### config.mk
export PLATFORM = ihp-sg13g2
export DESIGN_NAME = mtm_alu_deserializer
export DESIGN_NICKNAME = d
export VERILOG_FILES = /design/src/rtl/mtm_alu_deserializer.sv
export SDC_FILE = /design/constraint.sdc
export NUM_CORES = 1
export LEC_CHECK = 0
export BUFFER_PORTS_ARGS = -buffer_cell sg13g2_buf_2
export CORE_MARGIN = 20
export CORE_UTILIZATION = 40
export DETAILED_ROUTE_END_ITERATION = 7
export GPL_TIMING_DRIVEN = 0
export SKIP_CTS_REPAIR_TIMING = 1
export SLEW_MARGIN = 20
export SYNTH_ARGS = -nofsm -noshare
export SYNTH_HDL_FRONTEND = slang
export SYNTH_SLANG_ARGS = --single-unit
### constraint.sdc
create_clock -name clk -period 1.7 [get_ports clk]
set_clock_uncertainty 0.2 [all_clocks]
set_input_delay 0.34 -clock clk [delete_from_list [all_inputs] [get_ports clk]]
set_output_delay 0.34 -clock clk [all_outputs]
set_load 0.005 [all_outputs]
### src/rtl/mtm_alu_deserializer.sv
// mtm_alu_deserializer: serial ALU request receiver.
// Frames are 11 bits (start, type, 8 payload MSB first, stop). A request is
// eight data frames (B then A, MSB byte first) plus one cmd frame carrying
// {1'b0, OP, CRC}. The request is either accepted (out_valid) or rejected
// (err_valid + err_flags).
// Build option: define MTM_ALU_DESER_CRC_EN to enable the CRC-4 check;
// without it no CRC logic is built and the received CRC bits are ignored.
module mtm_alu_deserializer (
    input  logic        clk,
    input  logic        rst,
    input  logic        sin,
    output logic [31:0] b_data,
    output logic [31:0] a_data,
    output logic [2:0]  op,
    output logic        out_valid,
    output logic        err_valid,
    output logic [2:0]  err_flags
);

    typedef enum logic [1:0] {IDLE, TYPE, PAYLOAD, STOP} state_t;

    localparam logic [2:0] ERR_DATA = 3'b100;
    localparam logic [2:0] ERR_CRC  = 3'b010;
    localparam logic [2:0] ERR_OP   = 3'b001;

    state_t      state_q;
    logic        type_q;       // 1 = cmd frame
    logic [2:0]  bitcnt_q;
    logic [7:0]  byte_q;
    logic [63:0] shreg_q;      // {B, A}
    logic [3:0]  dcnt_q;       // data frames in current request, saturates at 9
    logic        ferr_q;       // sticky stop-bit error for current request
    logic [31:0] b_data_q, a_data_q;
    logic [2:0]  op_q, err_flags_q;
    logic        out_valid_q, err_valid_q;

    logic [2:0]  err_code_d;

`ifdef MTM_ALU_DESER_CRC_EN
    // Serial CRC-4, x^4+x+1, init 0, MSB first.
    function automatic logic [3:0] crc4(input logic [67:0] v);
        logic [3:0] c;
        logic       fb;
        c = 4'h0;
        for (int i = 67; i >= 0; i--) begin
            fb = c[3] ^ v[i];
            c  = {c[2:0], 1'b0} ^ {2'b00, fb, fb};
        end
        return c;
    endfunction

    logic crc_bad;
    assign crc_bad = (crc4({shreg_q, 1'b1, byte_q[6:4]}) != byte_q[3:0]);
`endif

    // Verdict for a cmd frame whose stop bit is on sin this cycle; the stop
    // bit itself counts toward the frame-error condition.
    always_comb begin
        err_code_d = 3'b000;
        if (dcnt_q != 4'd8 || ferr_q || !sin)
            err_code_d = ERR_DATA;
`ifdef MTM_ALU_DESER_CRC_EN
        else if (crc_bad)
            err_code_d = ERR_CRC;
`endif
        else if (byte_q[5])    // OP[1] set -> opcode outside {000,001,100,101}
            err_code_d = ERR_OP;
    end

    // Frame FSM, request bookkeeping and registered outputs.
    always_ff @(posedge clk) begin
        if (rst) begin
            state_q     <= IDLE;
            type_q      <= 1'b0;
            bitcnt_q    <= 3'd0;
            byte_q      <= 8'h00;
            shreg_q     <= 64'h0;
            dcnt_q      <= 4'd0;
            ferr_q      <= 1'b0;
            b_data_q    <= 32'h0;
            a_data_q    <= 32'h0;
            op_q        <= 3'b000;
            err_flags_q <= 3'b000;
            out_valid_q <= 1'b0;
            err_valid_q <= 1'b0;
        end else begin
            out_valid_q <= 1'b0;
            err_valid_q <= 1'b0;
            case (state_q)
                IDLE: begin
                    if (!sin) state_q <= TYPE;
                end
                TYPE: begin
                    type_q   <= sin;
                    bitcnt_q <= 3'd0;
                    state_q  <= PAYLOAD;
                end
                PAYLOAD: begin
                    byte_q   <= {byte_q[6:0], sin};
                    bitcnt_q <= bitcnt_q + 3'd1;
                    if (bitcnt_q == 3'd7) state_q <= STOP;
                end
                STOP: begin
                    state_q <= IDLE;
                    if (!type_q) begin
                        shreg_q <= {shreg_q[55:0], byte_q};
                        if (dcnt_q != 4'd9) dcnt_q <= dcnt_q + 4'd1;
                        if (!sin) ferr_q <= 1'b1;
                    end else begin
                        // Request ends here whatever the verdict.
                        dcnt_q <= 4'd0;
                        ferr_q <= 1'b0;
                        if (err_code_d == 3'b000) begin
                            b_data_q    <= shreg_q[63:32];
                            a_data_q    <= shreg_q[31:0];
                            op_q        <= byte_q[6:4];
                            out_valid_q <= 1'b1;
                        end else begin
                            err_flags_q <= err_code_d;
                            err_valid_q <= 1'b1;
                        end
                    end
                end
                default: state_q <= IDLE;
            endcase
        end
    end

    assign b_data    = b_data_q;
    assign a_data    = a_data_q;
    assign op        = op_q;
    assign out_valid = out_valid_q;
    assign err_valid = err_valid_q;
    assign err_flags = err_flags_q;

endmodule

# Yosys cells after proc, flatten, opt, wreduce, memory -nomap -nowiden
# Cells that the tools add are included.
# word_totals
register_bits	155
input_bits	3
output_inout_bits	72
wordCells	53
# op_classes
add_sub_neg	2
n_eq_ne	9
n_mux	12
n_bitwise	3
n_reduce_logical	14
# op_table
op	count
4-bit two-way mux	2
4-bit inequality test, second input constant	2
2-bit one-hot mux with 4 select lines	1
2-bit AND reduction	4
3-bit one-hot mux with 2 select lines	1
3-bit AND reduction	2
1-bit two-way mux	5
4-bit by 1-bit adder with 4-bit output, second input constant	1
2-bit equality test, second input constant	2
2-bit two-way mux	2
2-bit inequality test, second input constant	2
2-bit nonzero test	2
3-bit by 1-bit adder with 3-bit output, second input constant	1
3-bit equality test, second input constant	1
3-bit logical NOT	1
3-bit two-way mux	1
1-bit NOT	3
3-bit OR reduction	1
2-bit by 1-bit equality test with 1-bit output, second input constant	1
2-bit logical NOT	1
1-bit logical OR	2
2-bit by 1-bit inequality test with 1-bit output, second input constant	1
1-bit logical NOT	1

# Longest topological paths before layout
# Gate-level depths: netlist (run 1).
# logic_depth
depth_word	7
ltp_mapped	8
mapped_depth_nobuf	4

# Worst setup path after synthesis (run 1)
# OpenSTA, ideal clock, no wires.
# synth_timing
path_kind	input to register
from	input port sin
to	register b_data_q[10] (netlist: b_data[10])
setup_ns	0.126
t_arrival_ns	0.968
required_ns	1.374
slack_ns	0.406
path_stages	7
path_buffers	3
path_cell_list	nand2b_1 -> or4_1 -> buf_4 -> buf_8 -> buf_8 -> o21ai_1 -> a21oi_1
# synth_via
elab_chain_len	5
# synth_lines
element	line	source
start, declared	11	input logic sin,
1-bit logical NOT	-	
1-bit logical OR	60	if (dcnt_q != 4'd8 || ferr_q || !sin)
3-bit two-way mux	60	
3-bit logical NOT	113	if (err_code_d == 3'b000) begin
3-bit AND reduction (no source line)	-	
end signal, assigned	114	b_data_q <= shreg_q[63:32];
end, declared	33	logic [31:0] b_data_q, a_data_q;
# No other way between the ends.
# A chain may end at the register's enable or synchronous reset.

# Worst setup path after layout (run 1)
# layout_timing
from	register dcnt_q[0]
to	register b_data_q[30] (netlist: b_data[30])
# layout_via
elab_chain_len	6
# layout_lines
element	line	source
start, declared	31	logic [3:0] dcnt_q;
start signal, assigned	107	if (dcnt_q != 4'd9) dcnt_q <= dcnt_q + 4'd1;
4-bit inequality test	60	
1-bit logical OR (2 in series)	60	
3-bit two-way mux	60	
3-bit logical NOT	113	
3-bit AND reduction (no source line)	-	
# No other way between the ends.

==> flow_summary.ini, run 1 <==
[outcome]
outcome = complete, but fails checks
failed_checks = fanout limit

[timing]
fin_crit_sh_pct = 94.2
tightest_slew_ns = 0.315
rsz0062_at_grt = no
hold_viol_final = 0
finalCriticalPeriod_ns = 1.60
max_slew_margin_pct = 87.4
final-max-slew-violation-count = 0
tns_ns = 0
drv_fanout = 1
max_freq_mhz = 624
setup_viol = 0
setup_ws_ns = 0.0980

[logic_synthesis]
yosys.area.top_type = dfrbpq_1
avgSynthCellArea_sq_um = 17.6
synth_area_leaders = dfrbpq_1 (60%), a21oi_1 (11%), nand2_1 (8.5%)
ys_types = 31
synth_warnings = 1
ys_seq_area_share_pct = 60.1
synth_area_sq_um = 12500
synth_seq_cells = 154
yosys.area.top_type_share_pct = 60.1
syn-instance-count = 713

[critical_path]
worstSetupStartpointType = register
crit_family = buffers and inverters
cp_slowest_stage_delay_ns = 0.18
crit_type = register to register
crit_chain = buf_8 -> or2_1 -> nor4_2 -> buf_8 -> buf_16 -> buf_4 -> buf_8 -> buf_2 -> nand3_1 -> a21oi_1
worstPathMaxFanout = 8
cp_data_arrival_time_ns = 1.64
end_kind = register
required_ns = 1.74
worst-path-buf-inv = 6
crit_path_frequent_cell = buf_8
crit_slowest_cell = dfrbpq_1

[final_layout]
layout_common_cells = tiehi (154), dfrbpq_1 (153), nand2_1 (147), a21oi_1 (146), buf_2 (110)
syn2layout_area_growth_pct = 30.7
layout.nets = 1057
final_cell_area_sq_um = 16400
drive_above_1_share_pct = 17.6
final_core_util_pct = 53.4
n_antenna_cell = 0
final_common_cell = tiehi

[floorplanning]
core_area_sq_um = 30700
die_area_sq_um = 47100
tapCellCount = 0
fp.dieH_um = 217
die_w_um = 217
rows = 46
initial_utilization_pct = 40.8
ios = 75

[worst_hold_path]
hold_path.class = input port to register

[global_route]
grt_antenna_before_repair = 0
grt_start_max_net_pins = 17
grt_pass1_vias = 5987
grt-ovfl-total = 0
grt_use_total_pct = 7.27
grt_pass1_wl_um = 39600

[detailed_routing]
first_pass_iters = 5
vias_per_cell = 5.41
num_vias = 5722
drt_iter0_markers = 224
wl_per_cell_um = 24.1
wirelength_um = 25600
drc = 0
route.metal3.wl_um = 11100
wl_metal2_um = 13900
ant_nets = 0
wl_metal4_um = 560

[clocking]
clkTransAtPathRegs_ns = 0.03
cts_max_level = 5
cts_buffer_depth = 3
cts_buffers = 49
ctsRootBufferMaster = buf_8
cts_tree = done
clock_latency_ns = 0.37
clock_sinks = 154

[pwr]
power_density_nw_per_um2 = 557
leakage_nw = 984
peakVddDrop_mv = 6.58

[placed_design]
gp_congestion = 0.520
place.detailed.hpwl_um = 19300
port_buffers = 72
place_area_sq_um = 14800
post-place-ws_ns = -0.323

[flow_run]
maxCapViolCount = 0
## cells in the mapped netlist (all sizes together)
cell type / count
nor3: 5
o21ai: 73
nor2b: 5
a221oi: 1
dfrbpq: 154
nor2: 9
nor4: 3
nand4: 1
a21oi: 146
tielo: 1
inv: 2
and3: 1
mux2: 1
nand2: 147
buf: 74
nand3b: 3
nand3: 71
a22oi: 1
a21o: 1
or2: 2
xnor2: 1
tiehi: 1
nand2b: 7
or4: 3
## where the power goes
part	total, mW	switching, mW	internal [mW]
sequential	4.93	0.00418	4.92
clock	4.04	1.24	2.80
combinational	0.163	0.121	0.0422
## cell families after synthesis
family | synth area share, %
muxes | 0.145
DFF | 60.1
buffers and inverters | 6.57
other | 0.116
xor gates and xnor gates | 0.116
and+or+nand+nor | 16.8
AOI/OAI and AO/OA | 16.1
## routing by layer
metal | vias up | part of all wire [%] | track usage [%]
Metal1 | 3096 | - | -
Metal2 | 2567 | 54 | 18.4
Metal3 | 59 | 43 | 11.4
Metal4 | 0 | 2.2 | 0
Metal5 | - | 0 | 0
## path summary, 6_finish.rpt
check,from,end,slack (ns),depth (start not counted)
setup / recovery,dcnt_q[0],b_data[30],0.1,10
hold reg to reg,op[1],op[1],0.09,2
setup reg to reg,dcnt_q[0],b_data[30],0.1,10
hold / removal,sin,type_q,0.02,3
## sequential cells by signal, summed over array words and instances (netlist names)
register,flops
err_flags,2
op,3
shreg_q,64
out_valid,1
dcnt_q,4
a_data,32
state_q,2
bitcnt_q,3
type_q,1
byte_q,8
b_data,32
err_valid,1
ferr_q,1
## worst min-delay path, cell delays in order
cell and delay, ns:
buf_2 0.09, nand3b_1 0.06, a21oi_1 0.06
## final cells by class
class	instances	area, sq um
plain buffers	74	818
flip-flops and latches	154	7550
fillers	1732	14300
multi-input cells	481	4160
tie cells	155	1120
clock buffers	49	1500
inverters	2	10.9
clock inverters	6	32.7
repair buffers	137	1190
## metrics by stage
stage / cells / hold WS, ns / power (mW)
2_1_floorplan: 866 / 0.0618 / 5.07
3_3_place_gp: 938 / 0.0676 / 5.11
3_5_place_dp: 1002 / 0.0888 / 5.12
4_1_cts: 1057 / -0.00667 / 9.16
5_1_grt: 1058 / 0.0225 / 9.36
6_report: 1058 / 0.0247 / 9.13
Note: power is estimated with default switching activity, not from simulation.
==> run 2: changes to the inputs <==
==> constraint.sdc (replaced) <==
create_clock -name clk -period 1.6 [get_ports clk]
set_clock_uncertainty 0.2 [all_clocks]
set_input_delay 0.32 -clock clk [delete_from_list [all_inputs] [get_ports clk]]
set_output_delay 0.32 -clock clk [all_outputs]
set_load 0.005 [all_outputs]
==> flow_summary.ini, run 2 (synthesis results as in run 1) <==
[final_layout]
drive_above_1_share_pct = 18.2
finalNonFillerCells = 1061
largest_reg_flops = 64
final_cell_area_sq_um = 16600
layout.nets = 1060
n_antenna_cell = 0
syn2layout_area_growth_pct = 32.0
layout_common_cells = tiehi (154), dfrbpq_1 (153), nand2_1 (147), a21oi_1 (146), buf_2 (103)
largest-register = shreg_q
final_common_cell = tiehi

[critical_path]
crit_slowest_cell = or4_1
end_kind = register
crit_type = register to register
worstSetupStartpointType = register
required_ns = 1.64
cp_data_arrival_time_ns = 1.58
crit_chain = buf_8 -> or2_1 -> or4_1 -> buf_4 -> buf_8 -> buf_8 -> buf_8 -> buf_4 -> o21ai_1 -> a21oi_1
crit_path_frequent_cell = buf_8
cp_slowest_stage_delay_ns = 0.19
worstPathMaxFanout = 8

[timing]
fin_crit_sh_pct = 96.3
hold_viol_final = 0
setup_viol = 0
final-max-slew-violation-count = 0
tns_ns = 0
drv_fanout = 1
tightest_slew_ns = 0.303
max_slew_margin_pct = 87.9
rsz0062_at_grt = yes
finalCriticalPeriod_ns = 1.54
max_freq_mhz = 649

[placed_design]
port_buffers = 72
place.detailed.hpwl_um = 19300
gp_congestion = 0.520
place_area_sq_um = 14800
dp_cells = 1002

[global_route]
grt_pass1_wl_um = 39600
use_metal4_pct = 0
grt_pass1_vias = 5987
grt_use_total_pct = 7.27
metal3_usage_pct = 11.4
grt-ovfl-total = 0
busiest_layer = Metal2
grt_antenna_before_repair = 0
grt_start_max_net_pins = 17
use_metal2_pct = 18.4

[pwr]
power.total_mw = 9.70
peakVddDrop_mv = 5.57
leakage_nw = 980
power_density_nw_per_um2 = 586

[floorplanning]
rows = 46
core_area_sq_um = 30700
tapCellCount = 0
die_w_um = 217
initial_utilization_pct = 40.8
die_area_sq_um = 47100
fp.dieH_um = 217
ios = 75

[detailed_routing]
num_vias = 5739
ant_nets = 0
first_pass_iters = 4
vias_per_cell = 5.41
drc = 0
wirelength_um = 25600
wl_per_cell_um = 24.2
drt_iter0_markers = 219

[clocking]
ctsRootBufferMaster = buf_8
clkTransAtPathRegs_ns = 0.03
cts_tree = done
cts_max_level = 5
clock_latency_ns = 0.37
cts_buffer_depth = 3
clock_sinks = 154
cts_buffers = 49

[outcome]
failed_checks = fanout limit
outcome = complete, but fails checks

[worst_hold_path]
hold_path.class = input port to register

[flow_run]
maxCapViolCount = 0
==> run 2: final cells by class <==
cell class,count,area [sq um]
fill,1718,14200
sequential,154,7550
multi-input combinational,481,4160
clock buffer,49,1500
timing repair buffer,140,1350
tie,155,1120
buffer,74,824
clock inverter,6,32.7
inverter,2,10.9
==> run 2: worst paths after layout <==
kind / cells after the start / to / start / slack, ns
worst min-delay path: 4 / state_q[0] / sin / 0.002
worst max register to register: 10 / b_data[28] / dcnt_q[0] / 0.06
worst min register to register: 2 / op[1] / op[1] / 0.09
worst max-delay path: 10 / b_data[28] / dcnt_q[0] / 0.06
==> run 2: metal layers <==
layer   wire length [um]  vias up
Metal4               537        0
Metal5                 0        -
Metal3             11200       59
Metal1                 -     3115
Metal2             13900     2565
==> run 2: report_power, final <==
part	internal, mW	switching [mW]	total (mW)
Clock	2.97	1.32	4.29
Sequential	5.23	0.00456	5.23
Combinational	0.0470	0.129	0.176
==> run 2: critical path: cells and delay by family, from the launching register on <==
| kind | cells | cell delay (ns) |
|---|---|---|
| AOI/OAI and AO/OA | 2 | 0.18 |
| buffers and inverters | 6 | 0.53 |
| DFF | 1 | 0.18 |
| and+or+nand+nor | 2 | 0.31 |
==> run 2: stage by stage <==
stage	util (%)	hold WS, ns	setup WS, ns
4_1_cts	53.1	-0.0267	-0.276
3_3_place_gp	46.6	0.0676	-0.0428
5_1_grt	53.9	0.00496	-0.0129
6_report	53.9	0.00171	0.0595
3_5_place_dp	48.1	0.0888	-0.403
2_1_floorplan	-	0.0618	0.326
==> run 3: changes to the inputs <==
--- a/config.mk
+++ b/config.mk
@@ -8,6 +8,7 @@
 export BUFFER_PORTS_ARGS = -buffer_cell sg13g2_buf_2
 export CORE_MARGIN = 20
 export CORE_UTILIZATION = 40
+export CTS_BUF_LIST = sg13g2_buf_2
 export DETAILED_ROUTE_END_ITERATION = 7
 export GPL_TIMING_DRIVEN = 0
 export SKIP_CTS_REPAIR_TIMING = 1
==> flow_summary.ini, run 3 (synthesis results as in run 1) <==
[outcome]
outcome = complete, but fails checks
failed_checks = fanout limit

[final_layout]
n_antenna_cell = 0
syn2layout_area_growth_pct = 24.8
layout.nets = 1061
final_core_util_pct = 51.0
final_common_cell = buf_2
layout_common_cells = buf_2 (155), tiehi (154), dfrbpq_1 (153), nand2_1 (146), a21oi_1 (146)
drive_above_1_share_pct = 18.6
largest-register = shreg_q
largest_reg_flops = 64

[detailed_routing]
num_vias = 5759
ant_nets = 0
vias_per_cell = 5.42
drc = 0
drt_iter0_markers = 250
wirelength_um = 25900
first_pass_iters = 4
wl_per_cell_um = 24.3

[global_route]
grt_antenna_before_repair = 0
grt_start_max_net_pins = 17
grt-ovfl-total = 0
grt_pass1_wl_um = 39500
grt_pass1_vias = 6021
grt_use_total_pct = 7.22

[critical_path]
r2r_setup_slack_ns = 0.05
required_ns = 1.72
end_kind = register
worstSetupStartpointType = register
crit_type = register to register
worstPathMaxFanout = 8
cp_data_arrival_time_ns = 1.67

[timing]
max_freq_mhz = 644
hold_viol_final = 0
setup_viol = 0
finalCriticalPeriod_ns = 1.55
drv_fanout = 1
tightest_slew_ns = 0.299
fin_crit_sh_pct = 97.0
max_slew_margin_pct = 88.1
rsz0062_at_grt = yes
setup_ws_ns = 0.0483
final-max-slew-violation-count = 0

[pwr]
power_density_nw_per_um2 = 442
peakVddDrop_mv = 12.0
leakage_nw = 1000

[clocking]
ctsRootBufferMaster = buf_2
cts_buffer_depth = 3
cts_tree = done
clock_sinks = 154
clock_latency_ns = 0.45
cts_buffers = 49
cts_max_level = 5
clkTransAtPathRegs_ns = 0.06

[placed_design]
post-place-ws_ns = -0.403
port_buffers = 72
place.detailed.hpwl_um = 19300
gp_congestion = 0.520

[floorplanning]
die_area_sq_um = 47100
tapCellCount = 0
fp.dieH_um = 217
die_w_um = 217
initial_utilization_pct = 40.8
rows = 46
core_area_sq_um = 30700
ios = 75

[worst_hold_path]
hold_path.class = input port to register

[flow_run]
maxCapViolCount = 0
[run 3: changes by cell type in the layout (fill, tap and decap cells not counted), sizes merged]
cell,change
dlygate4sd3,+1
[run 3: cell type report]
cell class,instances,area (sq um)
Timing Repair Buffer,141,1450
Tie cell,155,1120
Sequential cell,154,7550
Fill cell,1813,15100
Multi-Input combinational cell,481,4170
Clock inverter,6,32.7
Clock buffer,49,445
Inverter,2,10.9
Buffer,74,876
[run 3: path summary, 6_finish.rpt]
kind,end,start,cells past startpoint
max reg2reg,b_data[16],dcnt_q[0],10
min,err_flags[0],sin,5
min reg2reg,op[1],op[1],2
max,b_data[16],dcnt_q[0],10
[run 3: per-stage QoR]
step                      cell area [sq um]  hold WS [ns]  total power [mW]  cells  TNS (ns)
after floorplan                       13700        0.0618              5.39    866         0
after global placement                14300        0.0676              5.42    938     -1.50
after detailed placement              14800        0.0888              5.44   1002    -21.63
after CTS                             15300        -0.109              6.93   1057    -16.89
after global routing                  15700        0.0406              7.13   1062    -0.127
final                                 15700        0.0571              6.93   1062         0
[run 3: worst max-delay path, stage by stage (launching register included)]
cell and delay [ns]:
dfrbpq_1 0.20, buf_8 0.08, or2_1 0.12, or4_1 0.23, buf_8 0.10, buf_16 0.08
buf_16 0.08, buf_8 0.07, buf_8 0.08, o21ai_1 0.10, a21oi_1 0.08
[run 3: metal layers]
layer / track usage, % / part of all wire (%) / wire [um] / up-vias
Metal1: - / - / - / 3101
Metal3: 11.6 / 44 / 11300 / 75
Metal5: 0 / 0 / 0 / -
Metal4: 0.298 / 1.6 / 420 / 0
Metal2: 17.7 / 55 / 14100 / 2583
[run 3: report_power, final]
group	switching (mW)	internal, mW
Combinational	0.129	0.0485
Clock	0.946	0.615
Sequential	0.00466	5.18
Total	1.08	5.84
